[config.mk]
export PLATFORM = ihp-sg13g2
export DESIGN_NAME = pipeline_ctrl
export DESIGN_NICKNAME = d
export VERILOG_FILES = /design/src/rtl/pipeline_pkg.sv /design/src/rtl/sat_counter.sv /design/src/rtl/pipeline_ctrl.sv
export SDC_FILE = /design/constraint.sdc
export NUM_CORES = 1
export LEC_CHECK = 0
export ABC_AREA = 1
export BUFFER_PORTS_ARGS = -buffer_cell sg13g2_buf_2
export CAP_MARGIN = 25
export CORE_UTILIZATION = 57
export DETAILED_ROUTE_END_ITERATION = 7
export PLACE_DENSITY = 0.84
export SYNTH_ARGS = -nofsm -noshare
export SYNTH_HDL_FRONTEND = slang
export SYNTH_SLANG_ARGS = --single-unit
[constraint.sdc]
create_clock -name clk -period 2.7 [get_ports clk]
set_input_delay 0.54 -clock clk [delete_from_list [all_inputs] [get_ports clk]]
set_output_delay 0.54 -clock clk [all_outputs]
set_load 0.03 [all_outputs]
[src/rtl/pipeline_pkg.sv]
// Shared types and constants for the pipeline stall/flush sequencer.
// Combinational decode only; no state, no latency, no backpressure.
package pipeline_pkg;

  typedef enum logic [1:0] {
    RUN   = 2'd0,
    STALL = 2'd1,
    WAIT  = 2'd2
  } state_e;

  localparam int CNT_W_DEF = 16;
  localparam int BUB_W     = 2;

  typedef struct packed {
    logic [1:0] wb;
    logic [2:0] m;
    logic [3:0] ex;
  } ctrl_t;

  // Control word a flushed pipeline register loads: no writeback, no memory op, no ALU effect.
  localparam ctrl_t BUBBLE_CTRL = '0;

endpackage

[src/rtl/sat_counter.sv]
// Saturating up-counter, sticks at all-ones; cleared by async reset.
// Count visible one cycle after inc; no backpressure.
module sat_counter #(
  parameter int W = 16
) (
  input  logic         clk,
  input  logic         rst_n,
  input  logic         inc,
  output logic [W-1:0] cnt
);

  logic [W-1:0] cnt_q, cnt_d;

  always_comb begin
    cnt_d = cnt_q;
    if (inc && (cnt_q != {W{1'b1}})) begin
      cnt_d = cnt_q + 1'b1;
    end
  end

  always_ff @(posedge clk or negedge rst_n) begin
    if (!rst_n) begin
      cnt_q <= '0;
    end else begin
      cnt_q <= cnt_d;
    end
  end

  assign cnt = cnt_q;

endmodule

[src/rtl/pipeline_ctrl.sv]
// Stall/flush sequencer for the 5-stage pipeline: load-use bubbles, MEM-resolved branches, memory waits.
// Strobes are combinational from state+inputs; memory wait freezes every stage.
module pipeline_ctrl
  import pipeline_pkg::*;
#(
  parameter int LOAD_BUBBLES = 1,
  parameter int CNT_W        = CNT_W_DEF
) (
  input  logic             clk,
  input  logic             rst_n,
  input  logic [4:0]       id_rs,
  input  logic [4:0]       id_rt,
  input  logic             id_uses_rt,
  input  logic             ex_mem_read,
  input  logic [4:0]       ex_rt,
  input  logic             mem_branch,
  input  logic             mem_zero,
  input  logic             mem_read,
  input  logic             mem_write,
  input  logic             dmem_ready,
  output logic             pc_en,
  output logic             ifid_en,
  output logic             idex_en,
  output logic             exmem_en,
  output logic             memwb_en,
  output logic             ifid_flush,
  output logic             idex_flush,
  output logic             exmem_flush,
  output logic             pc_src,
  output logic             dmem_req,
  output logic [1:0]       state,
  output logic [CNT_W-1:0] stall_cnt,
  output logic [CNT_W-1:0] flush_cnt
);

  localparam logic [BUB_W-1:0] BUB_INIT = BUB_W'(LOAD_BUBBLES - 1);

  state_e           state_q, state_d, ret_q, ret_d, eff_st;
  logic [BUB_W-1:0] bub_q, bub_d;
  logic             mem_op, taken, lu, wait_c;
  logic             stall_inc, flush_inc;

  assign mem_op = mem_read | mem_write;
  assign taken  = mem_branch & mem_zero;
  assign lu     = ex_mem_read && (ex_rt != 5'd0) &&
                  ((ex_rt == id_rs) || (id_uses_rt && (ex_rt == id_rt)));
  assign wait_c = mem_op & ~dmem_ready;
  // The release cycle of a wait behaves exactly like a cycle of the state it interrupted.
  assign eff_st = (state_q == WAIT) ? ret_q : state_q;

  always_ff @(posedge clk or negedge rst_n) begin
    if (!rst_n) begin
      state_q <= RUN;
      ret_q   <= RUN;
      bub_q   <= '0;
    end else begin
      state_q <= state_d;
      ret_q   <= ret_d;
      bub_q   <= bub_d;
    end
  end

  always_comb begin
    state_d = state_q;
    ret_d   = ret_q;
    bub_d   = bub_q;
    if (wait_c) begin
      state_d = WAIT;
      ret_d   = eff_st;
    end else if (taken) begin
      state_d = RUN;
      bub_d   = '0;
    end else if (eff_st == STALL) begin
      if (bub_q <= BUB_W'(1)) begin
        state_d = RUN;
        bub_d   = '0;
      end else begin
        state_d = STALL;
        bub_d   = bub_q - 1'b1;
      end
    end else begin
      state_d = RUN;
      if (lu) begin
        bub_d   = BUB_INIT;
        state_d = (BUB_INIT == '0) ? RUN : STALL;
      end
    end
  end

  always_comb begin
    pc_en       = 1'b0;
    ifid_en     = 1'b0;
    idex_en     = 1'b0;
    exmem_en    = 1'b0;
    memwb_en    = 1'b0;
    ifid_flush  = 1'b0;
    idex_flush  = 1'b0;
    exmem_flush = 1'b0;
    pc_src      = 1'b0;
    dmem_req    = rst_n & mem_op;
    if (!rst_n) begin
      ifid_flush  = 1'b1;
      idex_flush  = 1'b1;
      exmem_flush = 1'b1;
    end else if (wait_c) begin
      pc_en = 1'b0;
    end else if (taken) begin
      {pc_en, ifid_en, idex_en, exmem_en, memwb_en} = 5'b11111;
      {ifid_flush, idex_flush, exmem_flush}         = 3'b111;
      pc_src = 1'b1;
    end else if ((eff_st == STALL) || ((eff_st == RUN) && lu)) begin
      {idex_en, exmem_en, memwb_en} = 3'b111;
      idex_flush = 1'b1;
    end else begin
      {pc_en, ifid_en, idex_en, exmem_en, memwb_en} = 5'b11111;
    end
  end

  assign state     = state_q;
  assign stall_inc = rst_n & ~pc_en;
  assign flush_inc = rst_n & ~wait_c & taken;

  sat_counter #(.W(CNT_W)) u_stall_cnt (
    .clk   (clk),
    .rst_n (rst_n),
    .inc   (stall_inc),
    .cnt   (stall_cnt)
  );

  sat_counter #(.W(CNT_W)) u_flush_cnt (
    .clk   (clk),
    .rst_n (rst_n),
    .inc   (flush_inc),
    .cnt   (flush_cnt)
  );

endmodule

# Word level (Yosys, flattened, before mapping)
# Index checks and enable logic that the tools add are counted.
op_classes:
  n_addsub: 3
  multipliers: 0
  n_div: 0
  magnitude_cmp: 1
  eq_ne: 6
  n_shift: 0
  mux: 23
  bitwise_logic: 10
  n_reduce_logical: 12
ops:
  columns: ["cell", "n"]
  rows:
  - ["adder 16 x 1 -> 16 bit (second input constant)", 2]
  - ["inequality test 16 bit (second input constant)", 2]
  - ["two-way mux 2 bit", 8]
  - ["two-way mux 1 bit", 15]
  - ["equality test 5 bit", 2]
  - ["bitwise AND 1 bit", 6]
  - ["logical AND 1 bit", 6]
  - ["nonzero test 5 bit", 1]
  - ["inverter 1 bit", 3]
  - ["nonzero test 3 bit", 1]
  - ["equality test 2 x 1 -> 1 bit (second input constant)", 1]
  - ["equality test 2 bit (second input constant)", 1]
  - ["less-or-equal comparator 2 x 1 -> 1 bit (second input constant)", 1]
  - ["zero test 2 bit", 1]
  - ["logical OR 1 bit", 2]
  - ["AND reduction 2 bit", 1]
  - ["subtractor 2 x 1 -> 2 bit (second input constant)", 1]
  - ["bitwise OR 1 bit", 1]
word_totals:
  reg_bits: 38
  latchBits: 0
  ramBits: 0
  romBits: 0
  input_bits: 24
  output_inout_bits: 44
  elab_cells: 60
  mem_count: 0

# Logic depth before layout (Yosys ltp)
# Gate-level depths: netlist (run 1).
depth:
  word_depth: 13
  ltp_mapped: 15
  ltp_nobuf: 13

# Cells and area by module
# Synthesis (run 1) repeated with hierarchy kept, for this count alone.
hier_totals:
  cells_unflattened: 299
  area_unflattened_um2: 4220.3
by_module_without_submodules:
  columns: ["module", "n_inst", "cells_per_inst", "area_each_um2", "seq_area_each_um2"]
  rows:
  - ["sat_counter", 2, 107, 1627.5, 783.8]
  - ["pipeline_ctrl", 1, 85, 965.3, 293.9]

# Least setup slack after synthesis (run 1)
# OpenSTA, ideal clock, no wires.
synth_path:
  path_kind: "in2out"
  start: "in mem_write"
  end: "out pc_en"
  t_arrival_ns: 1.570
  setup_slack_ns: 0.590
  path_stages: 6
  n_path_buf: 1
  cell_sequence: "inv_1 a21oi_1 nor2_1 nor2b_1 nand2b_1 buf_1"
synth_via:
  elab_chain_len: 4
synth_rtl:
  columns: ["element", "line", "text"]
  rows:
  - ["start, declared", "pipeline_ctrl.sv:19", "input logic mem_write,"]
  - ["bitwise OR 1 bit", "pipeline_ctrl.sv:43", "assign mem_op = mem_read | mem_write;"]
  - ["bitwise AND 1 bit", "pipeline_ctrl.sv:47", "assign wait_c = mem_op & ~dmem_ready;"]
  - ["two-way mux 1 bit (2 in a row)", null, null]
  - ["end, declared", "pipeline_ctrl.sv:21", "output logic pc_en,"]
# Every way passes these cells.

# Worst setup path in the final report (run 1)
layout_path:
  start: "reg u_flush_cnt.cnt_q[0] (netlist: u_flush_cnt.cnt[0])"
  end: "reg u_flush_cnt.cnt_q[10] (netlist: u_flush_cnt.cnt[10])"
layout_via:
  elab_chain_len: 2
  word_cells_on_any_way: 3
  classes_between: "add/sub (1); eq/ne (1); reduce/logical (1)"
layout_rtl:
  columns: ["element", "line", "text"]
  rows:
  - ["start, declared", "sat_counter.sv:12", "logic [W-1:0] cnt_q, cnt_d;"]
  - ["start signal, assigned", "sat_counter.sv:25", "cnt_q <= cnt_d;"]
  - ["parallel branches: the longest is 2 deep, another holds adder 16 x 1 -> 16 bit", null, null]
# Parallel ways; which one is timed is not known.
# A chain may end at the register's enable or synchronous reset.

==> results of run 1 <==
through the flow:
stage | util, % | std cells | setup WS (ns) | area, sq um | hold WS (ns)
2_1_floorplan | - | 268 | 0.590 | 3960 | 0.267
3_3_place_gp | 69.0 | 339 | 0.620 | 4550 | 0.277
3_5_place_dp | 69.0 | 339 | 0.548 | 4550 | 0.285
4_1_cts | 71.1 | 350 | 0.543 | 4690 | 0.296
5_1_grt | 71.1 | 350 | 0.249 | 4690 | 0.310
6_report | 71.1 | 350 | 0.546 | 4690 | 0.292
worst min-delay path by stage:
stage	endpoint	slack [ns]	cells after the start
2_1_floorplan	state[0]	0.27	2
3_3_place_gp	state[0]	0.28	2
3_5_place_dp	state[0]	0.28	2
4_1_cts	state[0]	0.30	2
5_1_grt	state[0]	0.31	2
6_report	state[0]	0.29	2
Yosys cell counts (all sizes together), types with 3 or more instances:
| master | instances | area, sq um |
|---|---|---|
| a21oi | 11 | 99.8 |
| nand4 | 5 | 54.4 |
| nor3 | 4 | 65.3 |
| nor2b | 9 | 81.6 |
| xor2 | 10 | 145 |
| nand3 | 39 | 354 |
| dfrbpq | 38 | 1860 |
| nor2 | 22 | 167 |
| nand2 | 42 | 312 |
| inv | 33 | 180 |
| o21ai | 20 | 181 |
| buf | 11 | 129 |
| xnor2 | 19 | 276 |
| nand2b | 3 | 27.2 |
flip-flops by register name, summed over array words and instances, names as in the netlist:
| name | cells |
|---|---|
| bub_q | 2 |
| ret_q | 2 |
| state | 2 |
| u_flush_cnt.cnt | 16 |
| u_stall_cnt.cnt | 16 |
layout make-up:
cell class	instances	area, sq um	share of cell area [%]
Sequential cell	38	1860	39.7
Clock buffer	9	131	2.79
Clock inverter	2	10.9	0.232
Multi-Input combinational cell	186	1790	38.1
Timing Repair Buffer	82	717	15.3
Inverter	33	180	3.83
logic make-up (layout without fill, tap and decap cells):
family,count (synthesis),after routing,share of synthesized area (%)
DFF,38,38,47.0
and+or+nand+nor,125,125,27.1
AOI/OAI and AO/OA,32,32,7.43
buffers and inverters,44,126,7.79
xor gates and xnor gates,29,29,10.6
worst reg2reg max path: stages, from the launching register on:
cell and delay (ns):
dfrbpq_1 0.24, nand2_2 0.10, nor3_2 0.16, nand4_1 0.28
nor3_2 0.21, nand4_1 0.26, nor3_2 0.17, nand3_1 0.28
buf_1 0.21, nand3_1 0.07, nand2_1 0.06
where the power goes:
part	internal, mW	total (mW)	switching, mW
clock network	0.124	0.244	0.120
registers	0.891	0.955	0.0639
logic	0.143	0.366	0.223
metal layers:
layer	vias up	routed length [microns]	GRT usage [%]
Metal5	-	0	0
Metal1	1057	-	-
Metal3	30	2880	10.8
Metal2	817	4230	20.3
Metal4	0	144	0
==> impl_metrics.csv, run 1 <==
group,metric,value,unit
run_status,outcome,"finished, final reports clean",
hold_path,hold_start,"bub_q[1]",
synth,syn_nets,292,
critical_path,cp.depth,10,
run,maxCapViolations,0,
floorplan,die_height,118,microns
critical_path,cpPeakStageDelay,0.28,ns
sta,drv_slew,0,
grt,grtUsageTotal,7.47,%
floorplan,die_w,118,microns
floorplan,die_area,14000,sq um
layout,area_growth,18.4,%
synth,syn-instance-count,268,
synth,yosys_warnings,1,
critical_path,crit_slowest_cell,"nand4_1",
grt,antenna_found_initial,0,
grt,grt_pass1_vias,1940,
critical_path,cp_num_buf_inv,1,
sta,min_period_over_period,79.8,%
sta,max_clock_freq,464,MHz
sta,worstMarginPinSlew,0.270,ns
clock_network,post_cts_resize_count,0,
clock_network,cts_buffers,9,
clock_network,path_clk_slew,0.04,ns
layout,fill_cells,320,
drt,wl_per_cell,20.7,microns
sta,setup_viol,0,
placement,place_hpwl,6.05,mm
clock_network,clockRootBuffer,"buf_4",
sta,fanout_violations,0,
sta,slew_headroom,89.2,%
pwr,ir_drop,0.00387,V
sta,fin_skew,0.00597,ns
critical_path,worstPathArrival,2.25,ns
drt,dr.pass1.iters,4,
placement,portBuffers,67,
critical_path,crit_fanout,8,
floorplan,rows,21,
drt,vias,1904,
critical_path,required,2.80,ns
hold_path,min_path_type,"reg2reg",
clock_network,cts_tree,"built",
pwr,total_power,1.56,mW
pwr,leakage,145,nW
drt,wl,7.26,mm
critical_path,crit-reg2reg-launch,"u_flush_cnt.cnt[0]",
clock_network,cts_sinks,38,
floorplan,core_area,6590,sq um
sta,rsz0062_at_grt,"false",
placement,gp_congestion,0.553,
critical_path,r2r_cells,10,
clock_network,holdBufCountCts,0,
sta,fin_tns_setup,0,ns
layout,final_cell_mix,"buf_2, nand2_1, nand3_1",
clock_network,htreeDepth,3,
layout,final_nets,374,
critical_path,cp_top_family,"simple AND/OR/NAND/NOR gates",
floorplan,initial_core_util,60.0,%
critical_path,cp-end-kind,"flop",
critical_path,rrSetupSlack,0.55,ns
drt,routed_via_density,5.44,
grt,grt-ovfl-total,0,
critical_path,crit_chain,"nand2_2, nor3_2, nand4_1, nor3_2, nand4_1, nor3_2, nand3_1, buf_1, nand3_1, nand2_1",
drt,drtIter0Drc,103,
critical_path,crit_end,"u_flush_cnt.cnt[10]",
critical_path,cp-startpoint,"u_flush_cnt.cnt[0]",
pwr,power_density,334,nW/um^2
layout,final_common_cell,"buf_2",
synth,synth.avg_cell_area,14.8,sq um
sta,finalHoldViolCount,0,
clock_network,ctsLongestPathBuffers,2,
sta,min_period,2.15,ns
synth,yosysSeqAreaShare,47.0,%
floorplan,pin_count,68,
synth,yosys_most_used_dff,"dfrbpq_1",
critical_path,worst_path_most_repeated_cell,"nor3_2",
synth,synth.cell_area,3960,sq um
floorplan,nWellTaps,0,
critical_path,start_kind,"flop",
synth,synth.distinct_cells,21,
layout,drive_above_1_share,24.0,%
grt,grt_pass1_wl,11.8,mm
layout,diodes,0,
drt,remaining_drc_errors,0,
synth,synth_seq_cells,38,
clock_network,clkLatencyLatePin,0.22,ns
critical_path,r2r_end,"u_flush_cnt.cnt[10]",
drt,postRouteAntennaNets,0,
clock_network,cts_setup_buffers,0,
critical_path,critical_path_class,"reg2reg",
grt,grt_max_degree,9,
(Power assumes the default switching activity.)
==> run 2, diff against run 1 <==
CORE_UTILIZATION = 53   (was 57)
PLACE_DENSITY = 0.78   (was 0.84)
clock period = 2.1 ns   (was 2.7 ns; I/O delays follow)
==> impl_metrics.csv, run 2 (synthesized netlist as in run 1, its figures left out) <==
group,metric,value,unit
run_status,outcome,"finished, final reports clean",
critical_path,cp-startpoint,"u_stall_cnt.cnt[0]",
layout,finalCoreUtilization,66.5,%
critical_path,worstPathArrival,1.92,ns
layout,final_common_cell,"buf_2",
clock_network,cts_sinks,38,
drt,postRouteAntennaNets,0,
critical_path,cpPeakStageDelay,0.23,ns
sta,finalHoldViolCount,0,
critical_path,crit_fanout,7,
critical_path,required,2.20,ns
sta,min_period_over_period,86.7,%
critical_path,cp-end-kind,"flop",
drt,vias,1911,
sta,fanout_violations,0,
grt,grt-ovfl-total,0,
hold_path,min_path_type,"reg2reg",
drt,dr.pass1.iters,4,
pwr,ir_drop,0.00458,V
clock_network,clockRootBuffer,"buf_4",
layout,final_nets,382,
pwr,leakage,168,nW
layout,area_growth,20.1,%
sta,drv_slew,0,
sta,worst_slack,0.280,ns
floorplan,die_area,14700,sq um
critical_path,rrSetupSlack,0.28,ns
sta,fin_skew,0.00568,ns
layout,design_area,4750,sq um
placement,postPlaceCellArea,4590,sq um
layout,drive_above_1_share,24.3,%
floorplan,die_w,121,microns
grt,antenna_found_initial,0,
sta,slew_headroom,91.3,%
sta,worstMarginPinSlew,0.219,ns
critical_path,critical_path_class,"reg2reg",
grt,grt_pass1_vias,1887,
drt,drtIter0Drc,74,
floorplan,nWellTaps,0,
clock_network,clkLatencyLatePin,0.23,ns
sta,min_period,1.82,ns
clock_network,cts_buffers,9,
hold_path,hold_start,"bub_q[1]",
floorplan,pin_count,68,
critical_path,start_kind,"flop",
layout,final_cell_mix,"buf_2, nand2_1, nand3_1",
layout,diodes,0,
floorplan,die_height,121,microns
sta,setup_viol,0,
clock_network,htreeDepth,3,
clock_network,path_clk_slew,0.04,ns
sta,max_clock_freq,549,MHz
placement,gp_congestion,0.485,
drt,wl_per_cell,20.5,microns
sta,rsz0062_at_grt,"false",
placement,place_ws,0.157,ns
placement,place_hpwl,5.97,mm
drt,remaining_drc_errors,0,
critical_path,crit_chain,"nand2_1, nor2_1, nand2_1, nor2_2, nand3_1, nor2_1, nand2_1, nor2_2, nand4_1, nor2_1, nor2b_2, buf_1, o21ai_1",
floorplan,core_area,7150,sq um
grt,grt_max_degree,9,
sta,fin_worst_hold_slack,0.303,ns
run,maxCapViolations,0,
sta,fin_tns_setup,0,ns
grt,grtUsageTotal,7.17,%
clock_network,ctsLongestPathBuffers,2,
pwr,power_density,425,nW/um^2
floorplan,rows,22,
critical_path,crit_slowest_cell,"dfrbpq_1",
placement,portBuffers,67,
clock_network,cts_tree,"built",
drt,routed_via_density,5.34,
drt,wl,7.33,mm
grt,grt_pass1_wl,11.5,mm
critical_path,crit-reg2reg-launch,"u_stall_cnt.cnt[0]",
floorplan,initial_core_util,55.4,%
==> run 2: what timing repair did <==
action,CTS,global route
endpoints found under the setup margin,0,13
resized for setup,0,3
hold buffers,0,0
setup buffers,0,2
==> run 2: final cells by class <==
type                       instances  area (sq um)
clock buffer                       9           131
clock inverter                     2          10.9
fill                             392          2390
inverter                          33           180
multi-input combinational        186          1790
sequential                        38          1860
timing repair buffer              90           778
==> run 2: worst max-delay path, delay by kind of cell, from the launching register on <==
kind | cells | cell delay (ns)
AO/OA/AOI/OAI | 1 | 0.10
buffers and inverters | 1 | 0.12
flip-flops | 1 | 0.23
AND/OR/NAND/NOR | 11 | 1.23
==> run 2: final timing paths <==
path | to | cells after the start
setup / recovery | u_stall_cnt.cnt[11] | 13
hold / removal | bub_q[1] | 2
setup reg to reg | u_stall_cnt.cnt[11] | 13
hold reg to reg | bub_q[1] | 2
max in group asynchronous | u_stall_cnt.cnt[4] | 3
min in group asynchronous | ret_q[1] | 1
==> run 2: stage by stage <==
step / instances / total power [mW]
6_report: 358 / 2.02
5_1_grt: 358 / 2.11
4_1_cts: 356 / 2.04
3_5_place_dp: 345 / 1.71
3_3_place_gp: 345 / 1.70
2_1_floorplan: 268 / 1.54
==> run 2: power by group <==
group	switching, mW	total, mW	internal (mW)
logic	0.285	0.471	0.186
registers	0.0803	1.23	1.15
clock network	0.162	0.322	0.160
total	0.528	2.02	1.49
==> run 2: per-layer routing <==
metal   vias to the layer above  global-route usage, %  routed length [microns]
Metal5                        -                      0                        0
Metal4                        0                      0                      189
Metal3                       31                   10.0                     2970
Metal2                      813                   19.8                     4170
Metal1                     1067                      -                        -
